The PDK used here is IHP SG13G2 with a modified .lib file: the timing, capacitance and power values were changed, while the .lef, .gds and wire RC files are unchanged. All results below are for the modified .lib, and differ from what the original PDK gives.

--- config.mk ---
export PLATFORM = ihp-sg13g2
export DESIGN_NAME = uart_tx_cfg
export DESIGN_NICKNAME = d
export VERILOG_FILES = /design/src/rtl/uart_tx_cfg.sv
export SDC_FILE = /design/constraint.sdc
export NUM_CORES = 1
export LEC_CHECK = 0
export BUFFER_PORTS_ARGS = -buffer_cell sg13g2_buf_1
export CAP_MARGIN = 40
export CORE_ASPECT_RATIO = 0.7
export CORE_UTILIZATION = 44
export CTS_CLUSTER_DIAMETER = 150
export CTS_CLUSTER_SIZE = 7
export DETAILED_ROUTE_END_ITERATION = 10
export LIB_FILES = /design/modified/sg13g2_stdcell_typ_1p20V_25C.lib
export PLACE_DENSITY = 0.66
export SLEW_MARGIN = 20
export SYNTH_ARGS = -nofsm -noshare
export SYNTH_HDL_FRONTEND = slang
export SYNTH_SLANG_ARGS = --single-unit
--- constraint.sdc ---
create_clock -name i_clock -period 1.1 [get_ports i_clock]
set_clock_uncertainty 0.15 [all_clocks]
set_input_delay 0.22 -clock i_clock [delete_from_list [all_inputs] [get_ports i_clock]]
set_output_delay 0.22 -clock i_clock [all_outputs]
set_load 0.01 [all_outputs]
--- src/rtl/uart_tx_cfg.sv ---
// UART transmitter with run-time frame format: start, 1..NB_DATA data bits LSB first,
// optional even/odd parity, 1 or 2 stop bits; word and format are captured on accept.
module uart_tx_cfg #(
    parameter int NB_DATA    = 8,
    parameter int OVERSAMPLE = 16,
    parameter int NB_NBITS   = 4
) (
    input  logic                i_clock,
    input  logic                i_reset,
    input  logic                i_tick,
    input  logic [NB_DATA-1:0]  i_data,
    input  logic                i_data_valid,
    output logic                o_data_ready,
    input  logic [NB_NBITS-1:0] i_cfg_nbits,
    input  logic                i_cfg_parity_en,
    input  logic                i_cfg_parity_odd,
    input  logic                i_cfg_stop2,
    output logic                o_tx,
    output logic                o_busy,
    output logic                o_tx_done
);
    localparam int                  TW        = $clog2(OVERSAMPLE);
    localparam logic [TW-1:0]       TICK_LAST = TW'(OVERSAMPLE - 1);
    localparam logic [NB_NBITS-1:0] NBITS_MAX = NB_NBITS'(NB_DATA);

    typedef enum logic [2:0] {IDLE, START, DATA, PARITY, STOP} state_t;

    state_t              state, state_n;
    logic [TW-1:0]       tick_cnt, tick_cnt_n;
    logic [NB_NBITS-1:0] bit_cnt, bit_cnt_n;
    logic [NB_NBITS-1:0] nbits_q, nbits_n, nbits_eff;
    logic [NB_DATA-1:0]  shreg, shreg_n, shifted;
    logic                par_q, par_n, par_en_q, par_en_n, stop2_q, stop2_n;
    logic                tx_n, busy_n, ready_n, done_n;
    logic                par_calc;
    logic                accept, bit_end;

    assign accept  = i_data_valid && o_data_ready;
    assign bit_end = i_tick && (tick_cnt == TICK_LAST);
    assign shifted = shreg >> 1;

    // Parity is fixed at accept time over the bits that will actually be sent.
    always_comb begin
        nbits_eff = i_cfg_nbits;
        if (i_cfg_nbits == '0 || i_cfg_nbits > NBITS_MAX) nbits_eff = NBITS_MAX;
        par_calc = i_cfg_parity_odd;
        for (int i = 0; i < NB_DATA; i++) begin
            if (i < int'(nbits_eff)) par_calc = par_calc ^ i_data[i];
        end
    end

    always_comb begin
        state_n    = state;
        tick_cnt_n = tick_cnt;
        bit_cnt_n  = bit_cnt;
        nbits_n    = nbits_q;
        shreg_n    = shreg;
        par_n      = par_q;
        par_en_n   = par_en_q;
        stop2_n    = stop2_q;
        tx_n       = o_tx;
        busy_n     = o_busy;
        ready_n    = o_data_ready;
        done_n     = 1'b0;

        if (state != IDLE && i_tick) tick_cnt_n = bit_end ? '0 : tick_cnt + 1'b1;

        case (state)
            IDLE: begin
                if (accept) begin
                    state_n    = START;
                    tick_cnt_n = '0;
                    bit_cnt_n  = '0;
                    nbits_n    = nbits_eff;
                    shreg_n    = i_data;
                    par_n      = par_calc;
                    par_en_n   = i_cfg_parity_en;
                    stop2_n    = i_cfg_stop2;
                    tx_n       = 1'b0;
                    busy_n     = 1'b1;
                    ready_n    = 1'b0;
                end
            end
            START: begin
                if (bit_end) begin
                    state_n   = DATA;
                    bit_cnt_n = '0;
                    tx_n      = shreg[0];
                end
            end
            DATA: begin
                if (bit_end) begin
                    if (bit_cnt == nbits_q - 1'b1) begin
                        bit_cnt_n = '0;
                        if (par_en_q) begin
                            state_n = PARITY;
                            tx_n    = par_q;
                        end else begin
                            state_n = STOP;
                            tx_n    = 1'b1;
                        end
                    end else begin
                        bit_cnt_n = bit_cnt + 1'b1;
                        shreg_n   = shifted;
                        tx_n      = shifted[0];
                    end
                end
            end
            PARITY: begin
                if (bit_end) begin
                    state_n   = STOP;
                    bit_cnt_n = '0;
                    tx_n      = 1'b1;
                end
            end
            STOP: begin
                // bit_cnt doubles as the stop-bit counter
                if (bit_end) begin
                    if (stop2_q && bit_cnt == '0) begin
                        bit_cnt_n = NB_NBITS'(1);
                    end else begin
                        state_n   = IDLE;
                        bit_cnt_n = '0;
                        done_n    = 1'b1;
                        busy_n    = 1'b0;
                        ready_n   = 1'b1;
                    end
                end
            end
            default: state_n = IDLE;
        endcase
    end

    always_ff @(posedge i_clock) begin
        if (i_reset) begin
            state        <= IDLE;
            tick_cnt     <= '0;
            bit_cnt      <= '0;
            nbits_q      <= '0;
            shreg        <= '0;
            par_q        <= 1'b0;
            par_en_q     <= 1'b0;
            stop2_q      <= 1'b0;
            o_tx         <= 1'b1;
            o_busy       <= 1'b0;
            o_data_ready <= 1'b1;
            o_tx_done    <= 1'b0;
        end else begin
            state        <= state_n;
            tick_cnt     <= tick_cnt_n;
            bit_cnt      <= bit_cnt_n;
            nbits_q      <= nbits_n;
            shreg        <= shreg_n;
            par_q        <= par_n;
            par_en_q     <= par_en_n;
            stop2_q      <= stop2_n;
            o_tx         <= tx_n;
            o_busy       <= busy_n;
            o_data_ready <= ready_n;
            o_tx_done    <= done_n;
        end
    end
endmodule

--- ihp-sg13g2_excerpts/config.mk ---
# From ihp-sg13g2/config.mk (excerpt)
# A value set with ?= is a default, which the design's own settings replace.
export DONT_USE_CELLS += \
sg13g2_lgcp_1 \
sg13g2_sighold \
sg13g2_slgcp_1 \
sg13g2_dfrbp_2
export IO_PLACER_V ?= Metal2
export IO_PLACER_H ?= Metal3
export CORE_MARGIN ?= 17.5
export PLACE_DENSITY ?= 0.65
export MIN_ROUTING_LAYER    ?= Metal2
export MAX_ROUTING_LAYER    ?= Metal5
--- ihp-sg13g2_excerpts/tech.lef ---
# From ihp-sg13g2/lef/sg13g2_tech.lef (excerpt)
LAYER Metal1
  TYPE ROUTING ;
  DIRECTION HORIZONTAL ;
  PITCH 0.42 ;
  WIDTH 0.16 ;
END Metal1
LAYER Metal2
  TYPE ROUTING ;
  DIRECTION VERTICAL ;
  PITCH 0.48 ;
  WIDTH 0.20 ;
END Metal2
LAYER Metal3
  TYPE ROUTING ;
  DIRECTION HORIZONTAL ;
  PITCH 0.42 ;
  WIDTH 0.20 ;
END Metal3
LAYER Metal4
  TYPE ROUTING ;
  DIRECTION VERTICAL ;
  PITCH 0.48 ;
  WIDTH 0.20 ;
END Metal4
LAYER Metal5
  TYPE ROUTING ;
  DIRECTION HORIZONTAL ;
  PITCH 0.42 ;
  WIDTH 0.20 ;
END Metal5
# From ihp-sg13g2/lef/sg13g2_stdcell.lef (excerpt)
SITE CoreSite
  CLASS CORE ;
  SIZE 0.48 BY 3.78 ;
END CoreSite
--- ihp-sg13g2_excerpts/setRC.tcl ---
# From ihp-sg13g2/setRC.tcl (excerpt)
# kohm/um and pF/um, for estimates until the routed wires are extracted.
set_layer_rc -layer Metal2 -resistance 2.53519E-03 -capacitance 1.69121E-04
set_layer_rc -layer Metal3 -resistance 1.54329E-03 -capacitance 1.82832E-04
set_layer_rc -layer Metal4 -resistance 6.31424E-04 -capacitance 1.66454E-04
set_layer_rc -layer Metal5 -resistance 6.84051E-04 -capacitance 8.57431E-05
set_wire_rc -signal -resistance 2.07259E-03 -capacitance 1.73072E-04
set_wire_rc -clock -resistance 2.48603E-03 -capacitance 1.44812E-04
--- ihp-sg13g2_excerpts/modified/cells.lib ---
/* modified .lib (not the original values) */
/* Excerpt of the modified library that the flow read. It holds, for a selection of cell families,
   the type with the most instances after synthesis. Some cells of the worst setup path after
   synthesis are included. Delay tables are given for some arcs of that path, cut to the rows and
   columns near its slews and loads. Where several tables fit an arc's edges, the slowest sets its
   delay; tables that set no delay on this path are left out. Further tables are examples, with
   their first few index points only. Everything else is left out. */
/* /design/modified/sg13g2_stdcell_typ_1p20V_25C.lib (modified) */
library (sg13g2_stdcell_typ_1p20V_25C) {
  delay_model : table_lookup;
  capacitive_load_unit (1,pf);
  leakage_power_unit : "1pW";
  time_unit : "1ns";
  voltage_unit : "1V";
  nom_voltage : 1.2;
  power_lut_template (POWER_7x7ds1) {
    variable_1 : input_transition_time;
    variable_2 : total_output_net_capacitance;
  }
  lu_table_template (TIMING_DELAY_7x7ds1) {
    variable_1 : input_net_transition;
    variable_2 : total_output_net_capacitance;
  }
  power_lut_template (passive_POWER_7x1ds1) {
    variable_1 : input_transition_time;
  }
  cell (sg13g2_a21oi_1) {
    area : 9.072;
    cell_leakage_power : 67.5414;
    pin (Y) {
      direction : "output";
      function : "!((A1*A2)+B1)";
    }
    pin (A1) {
      direction : "input";
      capacitance : 0.0030742;
    }
    pin (A2) {
      direction : "input";
      capacitance : 0.00311048;
    }
    pin (B1) {
      direction : "input";
      capacitance : 0.00293586;
    }
  }
  cell (sg13g2_a22oi_1) {
    area : 10.8486;
    pin (Y) {
      direction : "output";
      function : "!((A1*A2)+(B1*B2))";
      timing () {
        related_pin : "A2";
        timing_sense : negative_unate;
        timing_type : combinational;
        when : "(A1 * B1)";
        cell_fall (TIMING_DELAY_7x7ds1) {
          index_1 ("0.0186, 0.0966");
          index_2 ("0.001, 0.0234");
          values ( \
            "0.0358029, 0.10608", \
            "0.0581426, 0.133706" \
          );
        }
      }
    }
    pin (A1) {
      direction : "input";
      capacitance : 0.00316568;
    }
    pin (A2) {
      direction : "input";
      capacitance : 0.0031576;
    }
    pin (B1) {
      direction : "input";
      capacitance : 0.00309863;
    }
    pin (B2) {
      direction : "input";
      capacitance : 0.0030757;
    }
  }
  cell (sg13g2_and2_1) {
    area : 9.072;
    cell_leakage_power : 85.3182;
    pin (X) {
      direction : "output";
      function : "(A*B)";
      timing () {
        related_pin : "A";
        timing_sense : positive_unate;
        timing_type : combinational;
        cell_rise (TIMING_DELAY_7x7ds1) {
          index_1 ("0.0186, 0.0966");
          index_2 ("0.001, 0.0234, 0.039");
          values ( \
            "0.0457453, 0.0932066, 0.123362", \
            "0.0679562, 0.116089, 0.146192" \
          );
        }
      }
    }
    pin (A) {
      direction : "input";
      capacitance : 0.00259341;
    }
    pin (B) {
      direction : "input";
      capacitance : 0.00258684;
    }
  }
  cell (sg13g2_buf_1) {
    area : 7.2576;
    cell_leakage_power : 67.2934;
    pin (X) {
      direction : "output";
      function : "A";
      timing () {
        related_pin : "A";
        timing_sense : positive_unate;
        timing_type : combinational;
        cell_fall (TIMING_DELAY_7x7ds1) {
          index_1 ("0.0186, 0.0966");
          index_2 ("0.0234, 0.039, 0.0648");
          values ( \
            "0.112207, 0.148485, 0.208175", \
            "0.147821, 0.184168, 0.243906" \
          );
        }
      }
    }
    pin (A) {
      direction : "input";
      capacitance : 0.00215022;
    }
  }
  cell (sg13g2_dfrbpq_1) {
    area : 48.9888;
    cell_leakage_power : 382.887;
    pin (Q) {
      direction : "output";
      function : "IQ";
      timing () {
        related_pin : "CLK";
        timing_sense : non_unate;
        timing_type : rising_edge;
        cell_rise (TIMING_DELAY_7x7ds1) {
          index_1 ("0.0186, 0.0966, 0.174");
          index_2 ("0.001, 0.0234, 0.039");
          values ( \
            "0.0890978, 0.126287, 0.150977", \
            "0.110513, 0.14803, 0.172786", \
            "0.125145, 0.162593, 0.187342" \
          );
        }
      }
    }
    pin (CLK) {
      direction : "input";
      capacitance : 0.00315744;
      internal_power () {
        rise_power (passive_POWER_7x1ds1) {
          index_1 ("0.0186, 0.0966, 0.174");
          values ( \
            "0.0123724, 0.0119398, 0.0119693" \
          );
        }
      }
    }
    pin (D) {
      direction : "input";
      capacitance : 0.00161837;
    }
    pin (RESET_B) {
      direction : "input";
      capacitance : 0.00579879;
    }
    ff (IQ,IQN) {
      clear : "RESET_B'";
      clocked_on : "CLK";
      next_state : "D";
    }
  }
  cell (sg13g2_inv_1) {
    area : 5.4432;
    cell_leakage_power : 56.0728;
    pin (Y) {
      direction : "output";
      function : "!(A)";
      timing () {
        related_pin : "A";
        timing_sense : negative_unate;
        timing_type : combinational;
        cell_rise (TIMING_DELAY_7x7ds1) {
          index_1 ("0.0186, 0.0966, 0.174");
          index_2 ("0.001, 0.0234");
          values ( \
            "0.0113106, 0.0466933", \
            "0.0219084, 0.0700585", \
            "0.0272026, 0.0885665" \
          );
        }
      }
    }
    pin (A) {
      direction : "input";
      capacitance : 0.0029248;
    }
  }
  cell (sg13g2_mux2_1) {
    area : 18.144;
    cell_leakage_power : 182.291;
    pin (X) {
      direction : "output";
      function : "(!S*A0)+(S*A1)";
      timing () {
        related_pin : "A0";
        timing_sense : positive_unate;
        timing_type : combinational;
        cell_rise (TIMING_DELAY_7x7ds1) {
          index_1 ("0.0186, 0.0966, 0.174");
          index_2 ("0.001, 0.0234, 0.039");
          values ( \
            "0.0451022, 0.0854183, 0.11076", \
            "0.0653764, 0.105882, 0.131279", \
            "0.0791729, 0.120189, 0.145667" \
          );
        }
      }
      internal_power () {
        related_pin : "S";
        rise_power (POWER_7x7ds1) {
          index_1 ("0.0186, 0.0966, 0.174");
          index_2 ("0.001, 0.0234");
          values ( \
            "0.0061722, 0.00643101", \
            "0.00611009, 0.00635578", \
            "0.00608888, 0.00628642" \
          );
        }
      }
    }
    pin (A0) {
      direction : "input";
      capacitance : 0.00264152;
    }
    pin (A1) {
      direction : "input";
      capacitance : 0.00274038;
    }
    pin (S) {
      direction : "input";
      capacitance : 0.00479779;
    }
  }
  cell (sg13g2_nand2_1) {
    area : 7.2576;
    cell_leakage_power : 54.4346;
    pin (Y) {
      direction : "output";
      function : "!(A*B)";
    }
    pin (A) {
      direction : "input";
      capacitance : 0.0040403;
    }
    pin (B) {
      direction : "input";
      capacitance : 0.00416937;
    }
  }
  cell (sg13g2_nand2b_1) {
    area : 9.072;
    pin (Y) {
      direction : "output";
      function : "!(!A_N*B)";
      timing () {
        related_pin : "A_N";
        timing_sense : positive_unate;
        timing_type : combinational;
        cell_fall (TIMING_DELAY_7x7ds1) {
          index_1 ("0.0966, 0.174");
          index_2 ("0.001, 0.0234, 0.039");
          values ( \
            "0.0758865, 0.15319, 0.204576", \
            "0.091872, 0.169413, 0.220801" \
          );
        }
      }
    }
    pin (A_N) {
      direction : "input";
      capacitance : 0.00313905;
    }
    pin (B) {
      direction : "input";
      capacitance : 0.00423552;
    }
  }
  cell (sg13g2_nor2_1) {
    area : 7.2576;
    cell_leakage_power : 81.265;
    pin (Y) {
      direction : "output";
      function : "!(A+B)";
      timing () {
        related_pin : "A";
        timing_sense : negative_unate;
        timing_type : combinational;
        cell_rise (TIMING_DELAY_7x7ds1) {
          index_1 ("0.0186, 0.0966, 0.174");
          index_2 ("0.001, 0.0234");
          values ( \
            "0.0260077, 0.107209", \
            "0.0406786, 0.126505", \
            "0.0486502, 0.143342" \
          );
        }
      }
      internal_power () {
        related_pin : "B";
        rise_power (POWER_7x7ds1) {
          index_1 ("0.0186, 0.0966, 0.174");
          index_2 ("0.001, 0.0234, 0.039");
          values ( \
            "0.00231879, 0.0027525, 0.0027551", \
            "0.0022322, 0.00248956, 0.00252643", \
            "0.00239216, 0.0024666, 0.00248637" \
          );
        }
      }
    }
    pin (A) {
      direction : "input";
      capacitance : 0.00291905;
    }
    pin (B) {
      direction : "input";
      capacitance : 0.0028023;
    }
  }
  cell (sg13g2_o21ai_1) {
    area : 9.072;
    cell_leakage_power : 89.9144;
    pin (Y) {
      direction : "output";
      function : "!((A1+A2)*B1)";
      timing () {
        related_pin : "A2";
        timing_sense : negative_unate;
        timing_type : combinational;
        cell_rise (TIMING_DELAY_7x7ds1) {
          index_1 ("0.0186, 0.0966");
          index_2 ("0.001, 0.0234");
          values ( \
            "0.0391841, 0.144964", \
            "0.0588913, 0.168835" \
          );
        }
      }
    }
    pin (A1) {
      direction : "input";
      capacitance : 0.00367499;
    }
    pin (A2) {
      direction : "input";
      capacitance : 0.00364125;
    }
    pin (B1) {
      direction : "input";
      capacitance : 0.0034985;
    }
  }
  cell (sg13g2_or4_1) {
    area : 14.5152;
    cell_leakage_power : 59.5723;
    pin (X) {
      direction : "output";
      function : "(A+B+C+D)";
      timing () {
        related_pin : "C";
        timing_sense : positive_unate;
        timing_type : combinational;
        cell_fall (TIMING_DELAY_7x7ds1) {
          index_1 ("0.0186, 0.0966");
          index_2 ("0.001, 0.0234");
          values ( \
            "0.152939, 0.232647", \
            "0.176516, 0.256812" \
          );
        }
      }
    }
    pin (A) {
      direction : "input";
      capacitance : 0.00245846;
    }
    pin (B) {
      direction : "input";
      capacitance : 0.00237229;
    }
    pin (C) {
      direction : "input";
      capacitance : 0.00234117;
    }
    pin (D) {
      direction : "input";
      capacitance : 0.00226318;
    }
  }
  cell (sg13g2_tiehi) {
    area : 7.2576;
    cell_leakage_power : 41.2269;
    pin (L_HI) {
      direction : "output";
      function : "1";
    }
  }
  cell (sg13g2_xnor2_1) {
    area : 14.5152;
    cell_leakage_power : 95.4358;
    pin (Y) {
      direction : "output";
      function : "!(A^B)";
    }
    pin (A) {
      direction : "input";
      capacitance : 0.00562179;
    }
    pin (B) {
      direction : "input";
      capacitance : 0.00508831;
    }
  }
  cell (sg13g2_xor2_1) {
    area : 14.5152;
    pin (X) {
      direction : "output";
      function : "(A^B)";
      timing () {
        related_pin : "A";
        timing_sense : positive_unate;
        timing_type : combinational;
        when : "!B";
        cell_fall (TIMING_DELAY_7x7ds1) {
          index_1 ("0.0186, 0.0966");
          index_2 ("0.001, 0.0234, 0.039");
          values ( \
            "0.0604833, 0.102941, 0.127377", \
            "0.0804416, 0.123599, 0.148156" \
          );
        }
      }
    }
    pin (A) {
      direction : "input";
      capacitance : 0.00574527;
    }
    pin (B) {
      direction : "input";
      capacitance : 0.00513561;
    }
  }
}
Results with the modified .lib:
**Word-level counts from Yosys, hierarchy flattened**

Index checks and enable logic that the tools add are counted.

- Bits in registers: 30
- Input bits: 19
- Logic and storage cells: 118

- Add/subtract/negate cells: 3
- Magnitude comparators: 9
- Equal/unequal tests: 15
- Muxes and demuxes: 48
- Bitwise gates (word level): 10
- Reduce and logical (&&, ||, !) cells: 21

Operator list:

| cell | count |
|---|---|
| $mux 4 | 10 |
| $mux 3 | 8 |
| $mux 8 | 3 |
| $mux 1 | 21 |
| $lt 3x4->1 const A | 4 |
| $ne 2x2->1 const B | 8 |
| $pmux 4 s4 | 1 |
| $pmux 8 s2 | 1 |
| $pmux 3 s5 | 1 |
| $reduce_and 5->1 | 2 |
| $add 4x1->4 const B | 2 |
| $logic_not 4->1 | 2 |
| $lt 1x4->1 const A | 2 |
| $lt 2x4->1 const A | 2 |
| $reduce_and 4->1 | 2 |
| $reduce_bool 4->1 | 2 |
| $xor 1x1->1 | 8 |
| $reduce_and 7->1 | 1 |
| $eq 3x2->1 const B | 2 |
| $eq 4x4->1 | 1 |
| $eq 4x4->1 const B | 1 |
| $gt 4x4->1 const B | 1 |
| $logic_and 1x1->1 | 4 |
| $pmux 1 s2 | 2 |
| other kinds (13) | 15 |

**Logic depth before layout (Yosys ltp)**

- Depth in word-level cells: 19
- Gate-level depth with buffers: 8
- Depth with buffers taken out: 6

**Worst setup path after synthesis**

OpenSTA, ideal clock, no wires.

- Path kind: input port to flip-flop
- From: in i_cfg_nbits[3]
- To: reg par_q
- Setup time: 68 ps
- Data arrival time: 842 ps
- Data required time: 882 ps
- Path slack: 41 ps
- Cell stages on the path: 7
- Cells stage by stage: buf_1 nand2b_1 o21ai_1 a22oi_1 xor2_1 or4_1 nand4_1

- Longest elaborated chain between the ends: 19
- Elaborated cells between the ends (all ways): 27
- Classes of those cells: order compare (9); mux (9); bitwise (7); reduce/logical (2)

RTL lines:

| element | RTL line | source |
|---|---|---|
| start: declaration | 14 | `input logic [NB_NBITS-1:0] i_cfg_nbits,` |
| $gt 4x4->1 / $logic_not 4->1 (equally long branches) | 45 | `if (i_cfg_nbits == '0 \|\| i_cfg_nbits > NBITS_MAX) nbits_eff = NBITS_MAX;` |
| $logic_or 1x1->1 | 45 |  |
| $mux 4 (*) | 45 |  |
| $lt 1x4->1 | 48 | `if (i < int'(nbits_eff)) par_calc = par_calc ^ i_data[i];` |
| $mux 1 | 48 |  |
| $xor 1x1->1 | 48 |  |
| $mux 1 | 48 |  |
| $xor 1x1->1 | 48 |  |
| [... 3 more ...] | - |  |
| $xor 1x1->1 | 48 |  |
| $mux 1 | 48 |  |
| $xor 1x1->1 | 48 |  |
| $mux 1 | 48 |  |
| $xor 1x1->1 | 48 |  |
| $mux 1 | 48 |  |
| $xor 1x1->1 | 48 |  |
| $mux 1 (*) | 48 |  |
| end signal: assignment | 154 | `par_q <= par_n;` |
| end: declaration | 33 | `logic par_q, par_n, par_en_q, par_en_n, stop2_q, stop2_n;` |

Every way passes the cells marked *; elsewhere a longest branch is shown, timed or not.
A chain may end at the register's enable or synchronous reset.

**Worst setup path in the final report**

- From: in i_reset
- To: reg nbits_q[3]

RTL lines:

| element | RTL line | source |
|---|---|---|
| start: declaration | 9 | `input logic i_reset,` |
| end signal: assignment | 152 | `nbits_q <= nbits_n;` |
| end: declaration | 31 | `logic [NB_NBITS-1:0] nbits_q, nbits_n, nbits_eff;` |

No word-level cell between the ends.

**Cells and area after synthesis, for the excerpt's cell types**

Instances and area:

| cell type | count | total area (µm²) |
|---|---|---|
| dfrbpq_1 | 30 | 1469.7 |
| nor2_1 | 22 | 159.7 |
| nand2_1 | 21 | 152.4 |
| a21oi_1 | 16 | 145.2 |
| o21ai_1 | 13 | 117.9 |
| nand2b_1 | 11 | 99.8 |
| mux2_1 | 9 | 163.3 |
| xnor2_1 | 9 | 130.6 |
| and2_1 | 7 | 63.5 |
| buf_1 | 6 | 43.5 |
| a22oi_1 | 4 | 43.4 |
| inv_1 | 4 | 21.8 |
| xor2_1 | 3 | 43.5 |
| or4_1 | 2 | 29.0 |
| tiehi | 1 | 7.3 |
| types not in the excerpt (20) | 76 | 856.4 |
| total | 234 | 3547.0 |

**Slew, load and delay along the worst setup path after synthesis**

OpenSTA, ideal clock, no wires.

- Path kind: input port to flip-flop
- Input arrival: 0.2200 ns

Arcs:

| cell type | timing arc | edges | input slew (ns) | load capacitance (pF) | cell delay (ns) |
|---|---|---|---|---|---|
| buf_1 | A to X | fall to fall | 0.0000 | 0.0314 | 0.1224 |
| nand2b_1 | A_N to Y | fall to fall | 0.1078 | 0.0034 | 0.0866 |
| o21ai_1 | A2 to Y | fall to rise | 0.0304 | 0.0032 | 0.0527 |
| a22oi_1 | A2 to Y | rise to fall | 0.0481 | 0.0113 | 0.0774 |
| xor2_1 | A to X | fall to fall | 0.0679 | 0.0057 | 0.0821 |
| or4_1 | C to X | fall to fall | 0.0440 | 0.0040 | 0.1712 |
| nand4_1 | A to Y | fall to rise | 0.0416 | 0.0016 | 0.0293 |

- Data arrival time: 0.8417 ns
- Data required time: 0.8822 ns
- Path slack: 0.0406 ns

Results with the modified .lib:
==> run metrics <==
outcome=finished clean; worst slack at placement=-0.0846 ns; category of the worst setup path capture point=flop; number of buffer cells added on primary ports=22; WP buf/inv=4; TritonCTS clock tree=built; clock buffer count from CTS=9; maximum clock frequency=938 MHz; Crit Path Class=input pin to flop; Max IR drop VDD=5.88 mV; TritonCTS sink count=30; DRT iter0 DRCs=87; full die area=15,700 um2; Layout area overhead=22.0%; library cells used by synthesis=35; max_slew headroom=91.0%; HP Class=flop to flop; post-placement cell count=308; count of non-filler cells in the finished layout=325; ratio of routed vias to standard cells=5.48; RSZ-0062 raised after global routing=yes; most used cells in the layout excluding fill and tap cells=buf_1, tiehi, dfrbpq_1; syn_area_per_cell=15.2 um2; number of max-cap violations=0; number of H-tree levels=3; sequential share of the synthesized area=41.4%; total core area=7690 um2; count of standard-cell rows=19; detailed-routing iteration count for the pre-antenna-repair pass=4; DR DRC count=0; number of nets still failing antenna checks after routing=0; CP startpoint=i_reset; global placer's final weighted congestion=0.506; hold path start=shreg[5]; family of cells with the greatest summed delay on the critical path=buffers and inverters; flops & latches, synth=30; clock tree root driver cell=buf_4; Avg WL per Cell=19.4 um; Final Setup Violations=0; Period minus WS final=1.07 ns; arrival time of the worst setup path=1.08 ns; Pleak=159 nW; CTS clock-pin slew for the worst setup and hold paths=0.04 ns; Worst Tran Pin Value=0.226 ns; number of antenna diodes=0; pins over their fanout limit=0; CP max FO=8; cell-by-cell trace of the critical path=dlygate4sd3_1 -> buf_1 -> buf_2 -> buf_1 -> nor3_1; first-pass GRT wire length=10,700 um; power density relative to cell area=630 nW/um2; via count of the first global-routing pass=1,890; Largest stage delay, worst path=0.37 ns; post-synth design cell area=3550 um2; Data required, critical path=1.11 ns; most common library cell in the layout ignoring fill and taps=buf_1; cell repeated most along the worst path=buf_1; Hold Fails Final Rpt=0; final worst-path cycle share=96.9%; CP Launch Type=input pin; global route overflow=0; number of max-slew violations in the final report=0; cells after synthesis=234; number of filler cells placed in the layout=463; synth warn=1; # Taps=0; worst r2r src=bit_cnt[1]; largest net degree at the start of global routing=9; post-detailed-placement half-perimeter wirelength=4930 um; width of the die=142 um; total via count in the routed design=1,780; largest buffer count on any clock path=2; height of the die=110 um; global-route usage over all layers=6.09%; Clk Latency, worst-skew pair=0.23 ns; slack of the critical path=0.0344 ns; Initial Utilization=46.1%; count of pins on the block boundary=23; initial antenna violation count=0; final wirelength=6320 um; number of nets in the layout=344; slack of the worst reg-to-reg path=0.05 ns; critical path's slowest cell=dlygate4sd3_1; share of post-route cells with drive strength above 1=8.92%
-- tightest hold or removal path: stages, from the launching register on --
cell and delay (ns):
dfrbpq_1 0.10, nor2b_1 0.03, nor3_1 0.02
-- report_power, final --
group | internal, mW | switching (mW)
combinational | 0.149 | 0.193
clock | 0.320 | 0.290
sequential | 1.74 | 0.0322
total | 2.21 | 0.515
-- synth_stat cells, drive strengths merged --
library cell  count  area (um2)
a22oi             4        43.4
nor4              3        32.7
tiehi             1        7.26
a221oi            6        87.1
xor2              3        43.5
mux2             10         183
nand3             5        45.4
nor2             22         160
nor3             17         169
a21o              1        14.5
or3               1        12.7
or2               2        18.1
o21ai            13         118
and2              7        63.5
dfrbpq           30        1470
inv               4        21.8
and4              2        29.0
a21oi            18         174
xnor2             9         131
nand4             3        32.7
nand2            22         163
nand2b           12         114
nand3b            6        76.2
or4               2        29.0
buf              14         151
nor2b            17         158
-- per-layer routing --
metal	vias up	routed length, um	GRT usage (%)	share of wire, %
Metal5	-	0	0	0
Metal4	0	87	0	1.4
Metal3	18	3060	11.0	48
Metal2	776	3170	13.6	50
Metal1	986	-	-	-
-- cells by family (layout without fill, tap and decap cells) --
family	count (synthesis)	after routing	synth area share, %
buffers and inverters	18	80	4.86
and+or+nand+nor	121	121	31.1
DFF	30	30	41.4
other	1	30	0.205
xor gates and xnor gates	12	12	4.91
muxes	10	10	5.17
AOI/OAI and AO/OA	42	42	12.3
-- what timing repair did --
action | 4_1_cts | 5_1_grt
hold buffers | 3 | 1
setup buffers | 0 | 2
resized for setup | 0 | 5
endpoints found under the setup margin | 0 | 8
endpoints found under the hold margin | 3 | 1
-- area by class of cell --
class / instances / area [um2] / area share (%)
multi-input cells: 185 / 1900 / 43.9
clock buffers: 11 / 160 / 3.69
repair buffers: 65 / 553 / 12.8
tie cells: 30 / 218 / 5.03
flip-flops and latches: 30 / 1470 / 34.0
inverters: 4 / 21.8 / 0.503
-- final timing paths --
path	to	depth (start not counted)
max	nbits_q[3]	5
min	shreg[5]	2
max reg2reg	shreg[4]	7
min reg2reg	shreg[5]	2
-- metrics by stage --
step           hold slack (ns)  util, %  setup TNS (ns)  area [um2]  power, mW
6_report                0.0222     56.3               0        4330       2.73
5_1_grt                 0.0241     56.3         -0.0374        4330       2.85
4_1_cts                0.00444     55.5               0        4270       2.74
3_5_place_dp            0.0168     52.8         -0.0846        4060       2.12
3_3_place_gp            0.0155     52.8         -0.0306        4060       2.11
2_1_floorplan          0.00705        -               0        3760       2.01
-- state kept, by name, indices dropped and copies added, names as in the netlist --
signal,cells
shreg,8
bit_cnt,4
nbits_q,4
tick_cnt,4
state,3
o_busy,1
o_data_ready,1
o_tx,1
o_tx_done,1
par_en_q,1
par_q,1
stop2_q,1
Note: power is estimated with default switching activity, not from simulation.
